`src/rtl/riscv_base_divider_pkg.sv`:
```
// Shared constants for the RV32M iterative divider: instruction mask/match pairs and default width.
package riscv_base_divider_pkg;

    localparam int unsigned INST_W       = 32;
    localparam int unsigned DIV_BITS_DEF = 32;

    localparam logic [INST_W-1:0] INST_DIV       = 32'h0200_4033;
    localparam logic [INST_W-1:0] INST_DIV_MASK  = 32'hfe00_707f;
    localparam logic [INST_W-1:0] INST_DIVU      = 32'h0200_5033;
    localparam logic [INST_W-1:0] INST_DIVU_MASK = 32'hfe00_707f;
    localparam logic [INST_W-1:0] INST_REM       = 32'h0200_6033;
    localparam logic [INST_W-1:0] INST_REM_MASK  = 32'hfe00_707f;
    localparam logic [INST_W-1:0] INST_REMU      = 32'h0200_7033;
    localparam logic [INST_W-1:0] INST_REMU_MASK = 32'hfe00_707f;

endpackage

```
`src/rtl/riscv_base_divider_if.sv`:
```
// Execute-stage opcode/operand inputs and writeback outputs of the divider.
interface riscv_base_divider_if
    import riscv_base_divider_pkg::*;
#(
    parameter int unsigned DIV_BITS = DIV_BITS_DEF
);
    logic                opcode_valid_i;
    logic [INST_W-1:0]   opcode_opcode_i;
    logic [DIV_BITS-1:0] opcode_ra_operand_i;
    logic [DIV_BITS-1:0] opcode_rb_operand_i;
    logic                flush_i;
    logic                busy_o;
    logic                writeback_valid_o;
    logic [DIV_BITS-1:0] writeback_value_o;

    modport master (
        output opcode_valid_i, opcode_opcode_i, opcode_ra_operand_i, opcode_rb_operand_i, flush_i,
        input  busy_o, writeback_valid_o, writeback_value_o
    );

    modport slave (
        input  opcode_valid_i, opcode_opcode_i, opcode_ra_operand_i, opcode_rb_operand_i, flush_i,
        output busy_o, writeback_valid_o, writeback_value_o
    );
endinterface

```
`src/rtl/riscv_base_div_step.sv`:
```
// One combinational restoring-division step: shift in a dividend bit, trial-subtract the divisor.
module riscv_base_div_step #(
    parameter int unsigned DIV_BITS = 32
) (
    input  logic [DIV_BITS:0]   rem_i,
    input  logic [DIV_BITS-1:0] divisor_i,
    input  logic                bit_i,
    output logic [DIV_BITS:0]   rem_o,
    output logic                q_o
);
    logic [DIV_BITS+1:0] shifted;
    logic [DIV_BITS+1:0] diff;

    always_comb begin
        shifted = {rem_i, bit_i};
        diff    = shifted - {2'b00, divisor_i};
        q_o     = ~diff[DIV_BITS+1];
        rem_o   = q_o ? (DIV_BITS+1)'(diff) : (DIV_BITS+1)'(shifted);
    end
endmodule

```
`src/rtl/riscv_base_divider.sv`:
```
// Iterative RV32M DIV/DIVU/REM/REMU unit, one quotient bit per cycle.
// Optional RISCV_DIV_EARLY_OUT_EN: skip iteration when b == 0 or |a| < |b|.
module riscv_base_divider
    import riscv_base_divider_pkg::*;
#(
    parameter int unsigned DIV_BITS = DIV_BITS_DEF
) (
    input  logic                clk_i,
    input  logic                rst_i,
    riscv_base_divider_if.slave bus
);
    localparam logic [1:0] ST_IDLE = 2'd0;
    localparam logic [1:0] ST_RUN  = 2'd1;
    localparam logic [1:0] ST_DONE = 2'd2;

    localparam int unsigned       CNT_W    = $clog2(DIV_BITS);
    localparam logic [CNT_W-1:0]  CNT_LAST = CNT_W'(DIV_BITS - 1);

    logic [1:0]          state_q, state_d;
    logic [CNT_W-1:0]    cnt_q, cnt_d;
    logic [DIV_BITS:0]   prem_q, prem_d;
    logic [DIV_BITS-1:0] dividend_q, dividend_d;
    logic [DIV_BITS-1:0] divisor_q, divisor_d;
    logic [DIV_BITS-1:0] result_q, result_d;
    logic                rem_q, rem_d;
    logic                qneg_q, qneg_d;
    logic                rneg_q, rneg_d;

    logic                is_signed, is_rem, accept;
    logic                sign_a, sign_b;
    logic [DIV_BITS-1:0] opa, opb, abs_a, abs_b;
    logic [DIV_BITS-1:0] quotient, remainder, final_val;
    logic [DIV_BITS:0]   step_rem;
    logic                step_bit;

    // Decode and operand magnitude preparation for the accept edge
    always_comb begin
        logic inst_div, inst_divu, inst_rem, inst_remu;
        inst_div  = (bus.opcode_opcode_i & INST_DIV_MASK)  == INST_DIV;
        inst_divu = (bus.opcode_opcode_i & INST_DIVU_MASK) == INST_DIVU;
        inst_rem  = (bus.opcode_opcode_i & INST_REM_MASK)  == INST_REM;
        inst_remu = (bus.opcode_opcode_i & INST_REMU_MASK) == INST_REMU;
        is_signed = inst_div | inst_rem;
        is_rem    = inst_rem | inst_remu;
        accept    = bus.opcode_valid_i && !bus.flush_i &&
                    (inst_div || inst_divu || inst_rem || inst_remu);
        opa       = bus.opcode_ra_operand_i;
        opb       = bus.opcode_rb_operand_i;
        sign_a    = is_signed & opa[DIV_BITS-1];
        sign_b    = is_signed & opb[DIV_BITS-1];
        abs_a     = sign_a ? (~opa + DIV_BITS'(1)) : opa;
        abs_b     = sign_b ? (~opb + DIV_BITS'(1)) : opb;
    end

    riscv_base_div_step #(.DIV_BITS(DIV_BITS)) u_step (
        .rem_i     (prem_q),
        .divisor_i (divisor_q),
        .bit_i     (dividend_q[DIV_BITS-1]),
        .rem_o     (step_rem),
        .q_o       (step_bit)
    );

    // Result of the final iteration, sign-corrected
    always_comb begin
        quotient  = {dividend_q[DIV_BITS-2:0], step_bit};
        remainder = step_rem[DIV_BITS-1:0];
        final_val = rem_q ? remainder : quotient;
        if (rem_q ? rneg_q : qneg_q) begin
            final_val = ~final_val + DIV_BITS'(1);
        end
    end

    // Next-state and datapath update
    always_comb begin
        state_d    = state_q;
        cnt_d      = cnt_q;
        prem_d     = prem_q;
        dividend_d = dividend_q;
        divisor_d  = divisor_q;
        rem_d      = rem_q;
        qneg_d     = qneg_q;
        rneg_d     = rneg_q;
        result_d   = result_q;

        if (bus.flush_i && (state_q != ST_IDLE)) begin
            state_d = ST_IDLE;
        end else if (state_q == ST_RUN) begin
            prem_d     = step_rem;
            dividend_d = {dividend_q[DIV_BITS-2:0], step_bit};
            cnt_d      = cnt_q + CNT_W'(1);
            if (cnt_q == CNT_LAST) begin
                state_d  = ST_DONE;
                cnt_d    = '0;
                result_d = final_val;
            end
        end else if (accept) begin
            state_d    = ST_RUN;
            cnt_d      = '0;
            prem_d     = '0;
            dividend_d = abs_a;
            divisor_d  = abs_b;
            rem_d      = is_rem;
            qneg_d     = (sign_a ^ sign_b) && (opb != '0);
            rneg_d     = sign_a;
`ifdef RISCV_DIV_EARLY_OUT_EN
            if ((opb == '0) || (abs_a < abs_b)) begin
                state_d  = ST_DONE;
                result_d = is_rem ? opa : ((opb == '0) ? {DIV_BITS{1'b1}} : '0);
            end
`endif
        end else begin
            state_d = ST_IDLE;
        end
    end

    always_ff @(posedge clk_i or posedge rst_i) begin
        if (rst_i) begin
            state_q    <= ST_IDLE;
            cnt_q      <= '0;
            prem_q     <= '0;
            dividend_q <= '0;
            divisor_q  <= '0;
            result_q   <= '0;
            rem_q      <= 1'b0;
            qneg_q     <= 1'b0;
            rneg_q     <= 1'b0;
        end else begin
            state_q    <= state_d;
            cnt_q      <= cnt_d;
            prem_q     <= prem_d;
            dividend_q <= dividend_d;
            divisor_q  <= divisor_d;
            result_q   <= result_d;
            rem_q      <= rem_d;
            qneg_q     <= qneg_d;
            rneg_q     <= rneg_d;
        end
    end

    assign bus.busy_o            = (state_q == ST_RUN);
    assign bus.writeback_valid_o = (state_q == ST_DONE);
    assign bus.writeback_value_o = result_q;
endmodule

```
`src/flat_wrapper.sv`:
```
// flat-port wrapper written by rule: the top's interface ports become plain ports
module riscv_base_divider_flat import riscv_base_divider_pkg::*;
#(
    parameter int unsigned DIV_BITS = DIV_BITS_DEF
)
  (clk_i, rst_i, bus_opcode_valid_i, bus_opcode_opcode_i, bus_opcode_ra_operand_i, bus_opcode_rb_operand_i, bus_flush_i, bus_busy_o, bus_writeback_valid_o, bus_writeback_value_o);
  riscv_base_divider_if #(.DIV_BITS(DIV_BITS)) bus_i ();
  input  logic clk_i;
  input  logic rst_i;
  input wire logic [$bits(bus_i.opcode_valid_i)-1:0] bus_opcode_valid_i;
  input wire logic [$bits(bus_i.opcode_opcode_i)-1:0] bus_opcode_opcode_i;
  input wire logic [$bits(bus_i.opcode_ra_operand_i)-1:0] bus_opcode_ra_operand_i;
  input wire logic [$bits(bus_i.opcode_rb_operand_i)-1:0] bus_opcode_rb_operand_i;
  input wire logic [$bits(bus_i.flush_i)-1:0] bus_flush_i;
  output wire logic [$bits(bus_i.busy_o)-1:0] bus_busy_o;
  output wire logic [$bits(bus_i.writeback_valid_o)-1:0] bus_writeback_valid_o;
  output wire logic [$bits(bus_i.writeback_value_o)-1:0] bus_writeback_value_o;
  assign bus_i.opcode_valid_i = bus_opcode_valid_i;
  assign bus_i.opcode_opcode_i = bus_opcode_opcode_i;
  assign bus_i.opcode_ra_operand_i = bus_opcode_ra_operand_i;
  assign bus_i.opcode_rb_operand_i = bus_opcode_rb_operand_i;
  assign bus_i.flush_i = bus_flush_i;
  assign bus_busy_o = bus_i.busy_o;
  assign bus_writeback_valid_o = bus_i.writeback_valid_o;
  assign bus_writeback_value_o = bus_i.writeback_value_o;
  riscv_base_divider #(.DIV_BITS(DIV_BITS)) u_core (.clk_i(clk_i), .rst_i(rst_i), .bus(bus_i));
endmodule
```
`config.mk`:
```
export PLATFORM = asap7
export DESIGN_NAME = riscv_base_divider_flat
export DESIGN_NICKNAME = d
export VERILOG_FILES = /design/src/rtl/riscv_base_divider_pkg.sv /design/src/rtl/riscv_base_divider_if.sv /design/src/rtl/riscv_base_div_step.sv /design/src/rtl/riscv_base_divider.sv /design/src/flat_wrapper.sv
export SDC_FILE = /design/constraint.sdc
export NUM_CORES = 1
export LEC_CHECK = 0
export ABC_AREA = 1
export BUFFER_PORTS_ARGS = -buffer_cell BUFx2_ASAP7_75t_R
export CAP_MARGIN = 20
export CORE_MARGIN = 0.5
export CORE_UTILIZATION = 56
export CORNER = WC
export CTS_CLUSTER_SIZE = 40
export DETAILED_ROUTE_END_ITERATION = 10
export PLACE_DENSITY_LB_ADDON = 0.15
export SETUP_SLACK_MARGIN = 50.0
export SKIP_LAST_GASP = 1
export SLEW_MARGIN = 10
export SYNTH_ARGS = -nofsm -noshare
export SYNTH_HDL_FRONTEND = slang
export SYNTH_SLANG_ARGS = --single-unit
```
`constraint.sdc`:
```
# times in ps, capacitances in fF
create_clock -name clk_i -period 790 [get_ports clk_i]
set_input_delay 158 -clock clk_i [delete_from_list [all_inputs] [get_ports clk_i]]
set_output_delay 158 -clock clk_i [all_outputs]
set_load 2 [all_outputs]
```
==> summary.md, run 1 <==
| Metric | Value |
|---|---|
| ANT cells | `0` |
| Area leader, netlist | `DFFASRHQNx1` |
| Fin. max-slew vios | `0` |
| Fmax | `1190 MHz` |
| Syn Inst Count | `~1,700` |
| Vias in the first global route | `about 15,000` |
| Core area | `358 um2` |
| Top-area cell type share of the netlist area | `0.261` |
| Pleak | `3670 nW` |
| Max-cap violations | `0` |
| Syn avg cell area | `0.120 um2` |
| Unrepaired setup endpoints after global routing | `yes` |
| Synth area leaders | `DFFASRHQNx1 26%, NOR2x1 9.7%, XOR2x2 7.6%, OAI21x1 7.6%, NAND2x1 7.5%` |
| CTS tree | `built` |
| DRT Wirelength | `roughly 4.7 mm` |
| Most common cell on crit path | `AOI21x1` |
| Cell chosen for the clock root | `BUFx4` |
| Critical path's slowest cell | `DFFASRHQNx1` |
| Clk slew on worst S/H paths | `26 ps` |
| Die width | `20 um` |
| Register area share after synthesis | `0.261` |
| Critical Path RT | `approximately 880 ps` |
| Drt wl/cell | `between 1.5 and 2 um` |
| Row count | `70` |
| CTS Hold Buffers Added | `0` |
| Die height | `roughly 20 um` |
| Final WS setup | `-52.6 ps` |
| Cell Chain, Critical Path | `BUFx3 > XNOR2x2 > NAND2x2 > OAI21x1 > AOI21x1 > OAI21x1 > AOI21x1 > BUFx3 > AOI21x1 > BUFx6f > OAI21x1 > NAND2x1 > AOI21x1 > NOR2x1 > NAND2x1 > NOR2x2 > AOI21x1 > NOR2x1 > XNOR2x1 > AOI21x1` |
| Deepest clock path buffer count | `2` |
| Final setup TNS | `-897 ps` |
| Final worst-path cycle share | `1.07` |
| Crit path buf inv count | `3` |
| Synth warnings | `1` |
| Filler cells | `between 1,500 and 2,000` |
| Final Cell Area | `254 um2` |
| Ports | `~130` |
| Hold Path Class | `in2async` |
| Clock Latency Late Sink | `between 100 and 150 ps` |
| Clock tree sinks | `~140` |
| DP Cell Count | `around 2,300` |
| Worst path top cell family by delay | `compound AO/OA/AOI/OAI gates` |
| PD cells | `1240 nW/um2` |
| Area grow syn2layout | `25.6%` |
| Post-Syn Area | `202 um2` |
| Top-count cell post-synth | `INVx1` |
| DP Wirelength | `about 3.8 mm` |
| DR vias/cell | `~6.7` |
| Post-DRT Antenna Nets | `0` |
| Worst-case reg-to-reg path depth | `20` |
| RR Startpoint | `u_core.prem_q[10]` |
| Worst VDD drop | `0.999 mV` |
| Hold Violations, Final | `0` |
| Max-slew headroom | `0.141` |
| Share of cells above drive strength 1 | `0.367` |
| Synth top cells by count | `251 x INVx1, 225 x NOR2x1, 173 x NAND2x1` |
| Critical path class | `reg2reg` |
| Dpl cell area | `242 um2` |
| Flops & latches, synth | `139` |
| Largest net degree at the start of global routing | `between 70 and 80` |
| Number of DRC markers in iteration 0 | `~280` |
| Failing checks | `negative setup slack` |
| I/O Buffers | `~120` |
| Via Count | `between 15,000 and 20,000` |
| Total Routing Usage GR | `0.144` |
| Worst-Margin Slew | `about 270 ps` |
| Max stage delay on crit path | `approximately 110 ps` |
| Worst path arrival time | `roughly 940 ps` |
| Total gr overflow | `0` |
| Skew final | `around 8.6 ps` |
| Worst path depth | `20` |
| Finished Core Util | `0.709` |
| Drc violations | `0` |
| CP Launch Type | `register` |
| Dominant register cell in the synthesized netlist | `DFFASRHQNx1` |
| CP startpoint | `u_core.prem_q[10]` |
| Reg2reg end | `u_core.bus.writeback_value_o[20]` |
| Final setup violation count | `27` |
| DIE AREA | `around 400 um2` |
| Critical Path Sink | `u_core.bus.writeback_value_o[20]` |
| Nets@finish | `~2,400` |
| First-pass GRT wire length | `~7.4 mm` |
| Cts bufs inserted | `17` |
| Post-Layout Cell Count | `roughly 2,400` |
| Initial Util | `0.564` |
| Status | `complete, but fails checks` |
| Min Tclk post-route | `between 800 and 900 ps` |
| H-tree depth | `4` |
| Reg-to-reg slack, setup | `-53 ps` |
| First drt pass iteration count | `6` |
| Synth async-reset ratio | `1.00` |
| CP Max Fanout | `7` |
| Post-synthesis cell type count | `38` |
| Crit end category | `register` |
| GPL Wtd Cong | `around 0.6` |
[worst min path at each step]
stage / start / cells past startpoint / slack [ps] / end
final: rst_i / 2 / 53 / u_core.prem_q[11]
after detailed placement: u_core.bus.writeback_value_o[10] / 1 / 83 / u_core.bus.writeback_value_o[10]
after global routing: bus_opcode_opcode_i[13] / 2 / 51 / u_core.rem_q
after global placement: u_core.bus.writeback_value_o[10] / 1 / 83 / u_core.bus.writeback_value_o[10]
after floorplan: u_core.qneg_q / 1 / 78 / u_core.qneg_q
after CTS: bus_opcode_opcode_i[13] / 2 / 57 / u_core.rem_q
[sequential cells by signal, indices dropped and copies added (netlist names)]
| signal | count |
|---|---|
| u_core.bus.writeback_value_o | 32 |
| u_core.cnt_q | 5 |
| u_core.dividend_q | 32 |
| u_core.divisor_q | 32 |
| u_core.prem_q | 33 |
| u_core.qneg_q | 1 |
| u_core.rem_q | 1 |
| u_core.rneg_q | 1 |
| u_core.state_q | 2 |
[stage by stage]
stage	total power, mW	hold slack, ps	setup WS [ps]
global placement	0.152	83.0	-38.6
floorplan	0.142	77.7	-41.8
CTS	0.315	57.1	-42.7
detailed placement	0.153	83.4	-45.6
finish	0.314	53.1	-52.6
global route	0.324	50.9	-83.7
[report_power, final]
part | internal, mW | leakage, nW | switching (mW)
logic | 0.0115 | 3210 | 0.0171
clock network | 0.0917 | 103 | 0.0722
registers | 0.118 | 353 | 0.000101
[layout by cell type, fill, tap and decap left out, types with 13 or more instances in the layout]
master       synthesis  final
AND2x2              53     50
AND3x1              46     41
AO21x1             117    117
AO22x1              19     19
AO32x1              21     21
AOI21x1            115    115
BUFx10               0     20
BUFx2               65    440
BUFx3                8     58
BUFx6f               6     24
DFFASRHQNx1        139    139
INVx1              251    238
INVx2                8     19
NAND2x1            173    165
NAND2x2             11     19
NAND3x1             41     40
NOR2x1             225    219
NOR2x2               7     13
OA21x2              23     23
OAI21x1            131    131
OAI22x1             24     24
OR3x1               16     16
TIEHIx1              1    139
XNOR2x2             35     35
XOR2x2              96     96
[cells by family after synthesis]
logic type,share of synthesized area
flops,0.261
xor+xnor,0.106
buf+inv,0.0899
compound gates,0.258
other cells,0.000216
fa+ha+maj,0.00101
simple gates,0.285
[worst register-to-register path, stage by stage (launching register included)]
cell and delay, ps:
DFFASRHQNx1 113, BUFx3 43, XNOR2x2 58, NAND2x2 23
OAI21x1 21, AOI21x1 23, OAI21x1 26, AOI21x1 40
BUFx3 41, AOI21x1 28, BUFx6f 47, OAI21x1 30
NAND2x1 22, AOI21x1 35, NOR2x1 37, NAND2x1 41
NOR2x2 36, AOI21x1 42, NOR2x1 41, XNOR2x1 40
AOI21x1 19
[cell type report]
class,instances,area [um2],share of cell area
inverter,259,11.7,0.0461
tap,140,4.08,0.0161
clock buffer,21,4.16,0.0164
clock inverter,10,0.991,0.00390
multi-input combinational,1196,133,0.523
timing repair buffer,527,41.5,0.163
sequential,139,52.7,0.207
tie,139,6.08,0.0239
[routing by layer]
metal,vias to the layer above,GRT usage,wire length [um],share of wire
M7,-,0,0,0
M6,0,0,0,0
M5,0,0.0243,74,0.016
M4,79,0.0358,512,0.11
M3,942,0.300,2410,0.51
M2,8770,0.340,1690,0.36
M1,6452,-,-,-
[what timing repair did]
action                     in CTS  in global routing
pin swaps                      34                 25
setup buffers                  32                 27
setup endpoints to repair      31                 31
cloned                          2                  0
resized for setup              26                 23
(Power assumes the default switching activity.)
==> inputs of run 2 (changes only) <==
--- a/config.mk
+++ b/config.mk
@@ -15,7 +15,6 @@
 export DETAILED_ROUTE_END_ITERATION = 10
 export PLACE_DENSITY_LB_ADDON = 0.15
 export SETUP_SLACK_MARGIN = 50.0
-export SKIP_LAST_GASP = 1
 export SLEW_MARGIN = 10
 export SYNTH_ARGS = -nofsm -noshare
 export SYNTH_HDL_FRONTEND = slang
==> run 2 against run 1 <==
Net effect:
- the run still ends with negative setup slack unresolved
- maximum frequency grew 0.83%
- utilization is essentially flat
- via count is essentially flat
- global-route usage is essentially flat
- non-clock buffer count shrank 6
- first-iteration DRC count shrank 2.9%
- sequential power is essentially flat
- clock-buffer cell count is the same
==> summary.md, run 2 (same netlist as run 1, synthesis figures left out) <==
| Metric | Value |
|---|---|
| Row count | `70` |
| Critical path class | `reg2reg` |
| Ports | `134` |
| Crit end category | `register` |
| Skew final | `approximately 8.9 ps` |
| Share of cells above drive strength 1 | `0.366` |
| Cts bufs inserted | `17` |
| Post-Layout Cell Count | `~2,400` |
| Nets@finish | `2,374` |
| Clock Latency Late Sink | `between 100 and 150 ps` |
| Worst VDD drop | `about 0.99 mV` |
| Total power | `0.314 mW` |
| Largest reg by FF count | `u_core.prem_q` |
| Largest register FFs | `33` |
| Clk slew on worst S/H paths | `27 ps` |
| Final setup violation count | `28` |
| PD cells | `1240 nW/um2` |
| Most common cell after layout, fill and taps aside | `BUFx2` |
| DR vias/cell | `between 6 and 7` |
| Drt wl/cell | `between 1.5 and 2 um` |
| Dpl cell area | `between 200 and 250 um2` |
| DP Cell Count | `roughly 2,300` |
| Worst-Margin Slew | `about 270 ps` |
| Largest net degree at the start of global routing | `74` |
| CTS Hold Buffers Added | `0` |
| DIE AREA | `400 um2` |
| Min Tclk post-route | `between 800 and 900 ps` |
| Max-slew headroom | `0.142` |
| Final worst-path cycle share | `1.06` |
| First drt pass iteration count | `6` |
| Drc violations | `0` |
| Initial Util | `0.564` |
| Core area | `around 360 um2` |
| Hold Violations, Final | `0` |
| Worst hold margin | `approximately 54 ps` |
| Final Cell Area | `around 250 um2` |
| Deepest clock path buffer count | `2` |
| Cell chosen for the clock root | `BUFx4` |
| Failing checks | `negative setup slack` |
| Clock tree sinks | `around 140` |
| Hold Path Class | `in2async` |
| First-pass GRT wire length | `approximately 7.4 mm` |
| Reg-to-reg slack, setup | `-46 ps` |
| I/O Buffers | `approximately 120` |
| Unrepaired setup endpoints after global routing | `yes` |
| Commonest cells after routing, fill and taps aside | `427 x BUFx2, 238 x INVx1, 220 x NOR2x1` |
| Via Count | `roughly 16,000` |
| DP Wirelength | `around 3.8 mm` |
| Fin. max-slew vios | `0` |
| Total Routing Usage GR | `0.144` |
| Final WS setup | `-45.7 ps` |
| DRT Wirelength | `between 4 and 5 mm` |
| H-tree depth | `4` |
| Vias in the first global route | `15,158` |
| Total gr overflow | `0` |
| CP Max Fanout | `7` |
| Area grow syn2layout | `25.7%` |
| Die width | `approximately 20 um` |
| Critical Path RT | `884 ps` |
| Pleak | `3680 nW` |
| Finished Core Util | `0.709` |
| Post-DRT Antenna Nets | `0` |
| CP Launch Type | `register` |
| Number of DRC markers in iteration 0 | `270` |
| Worst path arrival time | `930 ps` |
| Fmax | `between 1000 and 1500 MHz` |
| Status | `complete, but fails checks` |
| ANT cells | `0` |
| Max-cap violations | `0` |
| Die height | `~20 um` |
| CTS tree | `built` |
| GPL Wtd Cong | `0.607` |
[run 2: cell types whose count changed in the layout (fill, tap and decap cells not counted), moves of 2 or more]
cell	before	now
BUFx2	440	427
BUFx3	58	63
BUFx6f	24	26
NAND3x1	40	38
NAND3x2	3	5
[run 2: final timing paths]
check | from | endpoint | cells past startpoint
min | rst_i | u_core.prem_q[11] | 2
min in group clk_i | bus_opcode_opcode_i[13] | u_core.rem_q | 2
max in group asynchronous | rst_i | u_core.bus.writeback_value_o[27] | 3
min reg2reg | u_core.bus.writeback_value_o[10] | u_core.bus.writeback_value_o[10] | 1
max reg2reg | u_core.prem_q[10] | u_core.bus.writeback_value_o[20] | 20
max | u_core.prem_q[10] | u_core.bus.writeback_value_o[20] | 20
[run 2: power breakdown]
| part | switching (mW) | internal [mW] |
|---|---|---|
| Sequential | 0.000101 | 0.118 |
| Combinational | 0.0171 | 0.0115 |
| Clock | 0.0719 | 0.0917 |
[run 2: cell type report]
class,instances,area [um2]
fillers,1977,104
inverters,259,11.7
well taps,140,4.08
flip-flops and latches,139,52.7
clock buffers,21,4.16
multi-input cells,1196,133
tie cells,139,6.08
clock inverters,10,0.991
repair buffers,521,41.4
[run 2: worst max-delay path: stages (launching register included)]
cell         delay [ps]
DFFASRHQNx1         115
BUFx3                43
XNOR2x2              59
NAND2x2              20
OAI21x1              20
AOI21x1              23
OAI21x1              26
AOI21x1              39
BUFx3                40
AOI21x1              28
BUFx6f               47
OAI21x1              27
NAND2x1              20
AOI21x1              33
NOR2x1               36
NAND2x1              40
NOR2x2               35
AOI21x1              42
NOR2x1               38
XNOR2x1              41
AOI21x1              19
[run 2: timing repair]
action / CTS / global route
endpoints found under the hold margin: 0 / 0
setup buffers: 32 / 21
gates cloned: 2 / 0
gates resized for setup: 32 / 29
endpoints found under the setup margin: 31 / 31
pin swaps: 37 / 33
[run 2: per-layer routing]
layer | vias up | GRT usage | wire length (um)
M2 | 8816 | 0.340 | 1710
M4 | 84 | 0.0358 | 488
M3 | 911 | 0.300 | 2400
M6 | 0 | 0 | 0
M7 | - | 0 | 0
M1 | 6437 | - | -
M5 | 0 | 0.0243 | 78
[run 2: stage by stage]
step / setup TNS, ps / worst slack [ps]
finish: -833 / -45.7
global route: -1811 / -80.0
floorplan: -538 / -41.8
global placement: -663 / -38.6
CTS: -778 / -42.7
detailed placement: -858 / -45.6
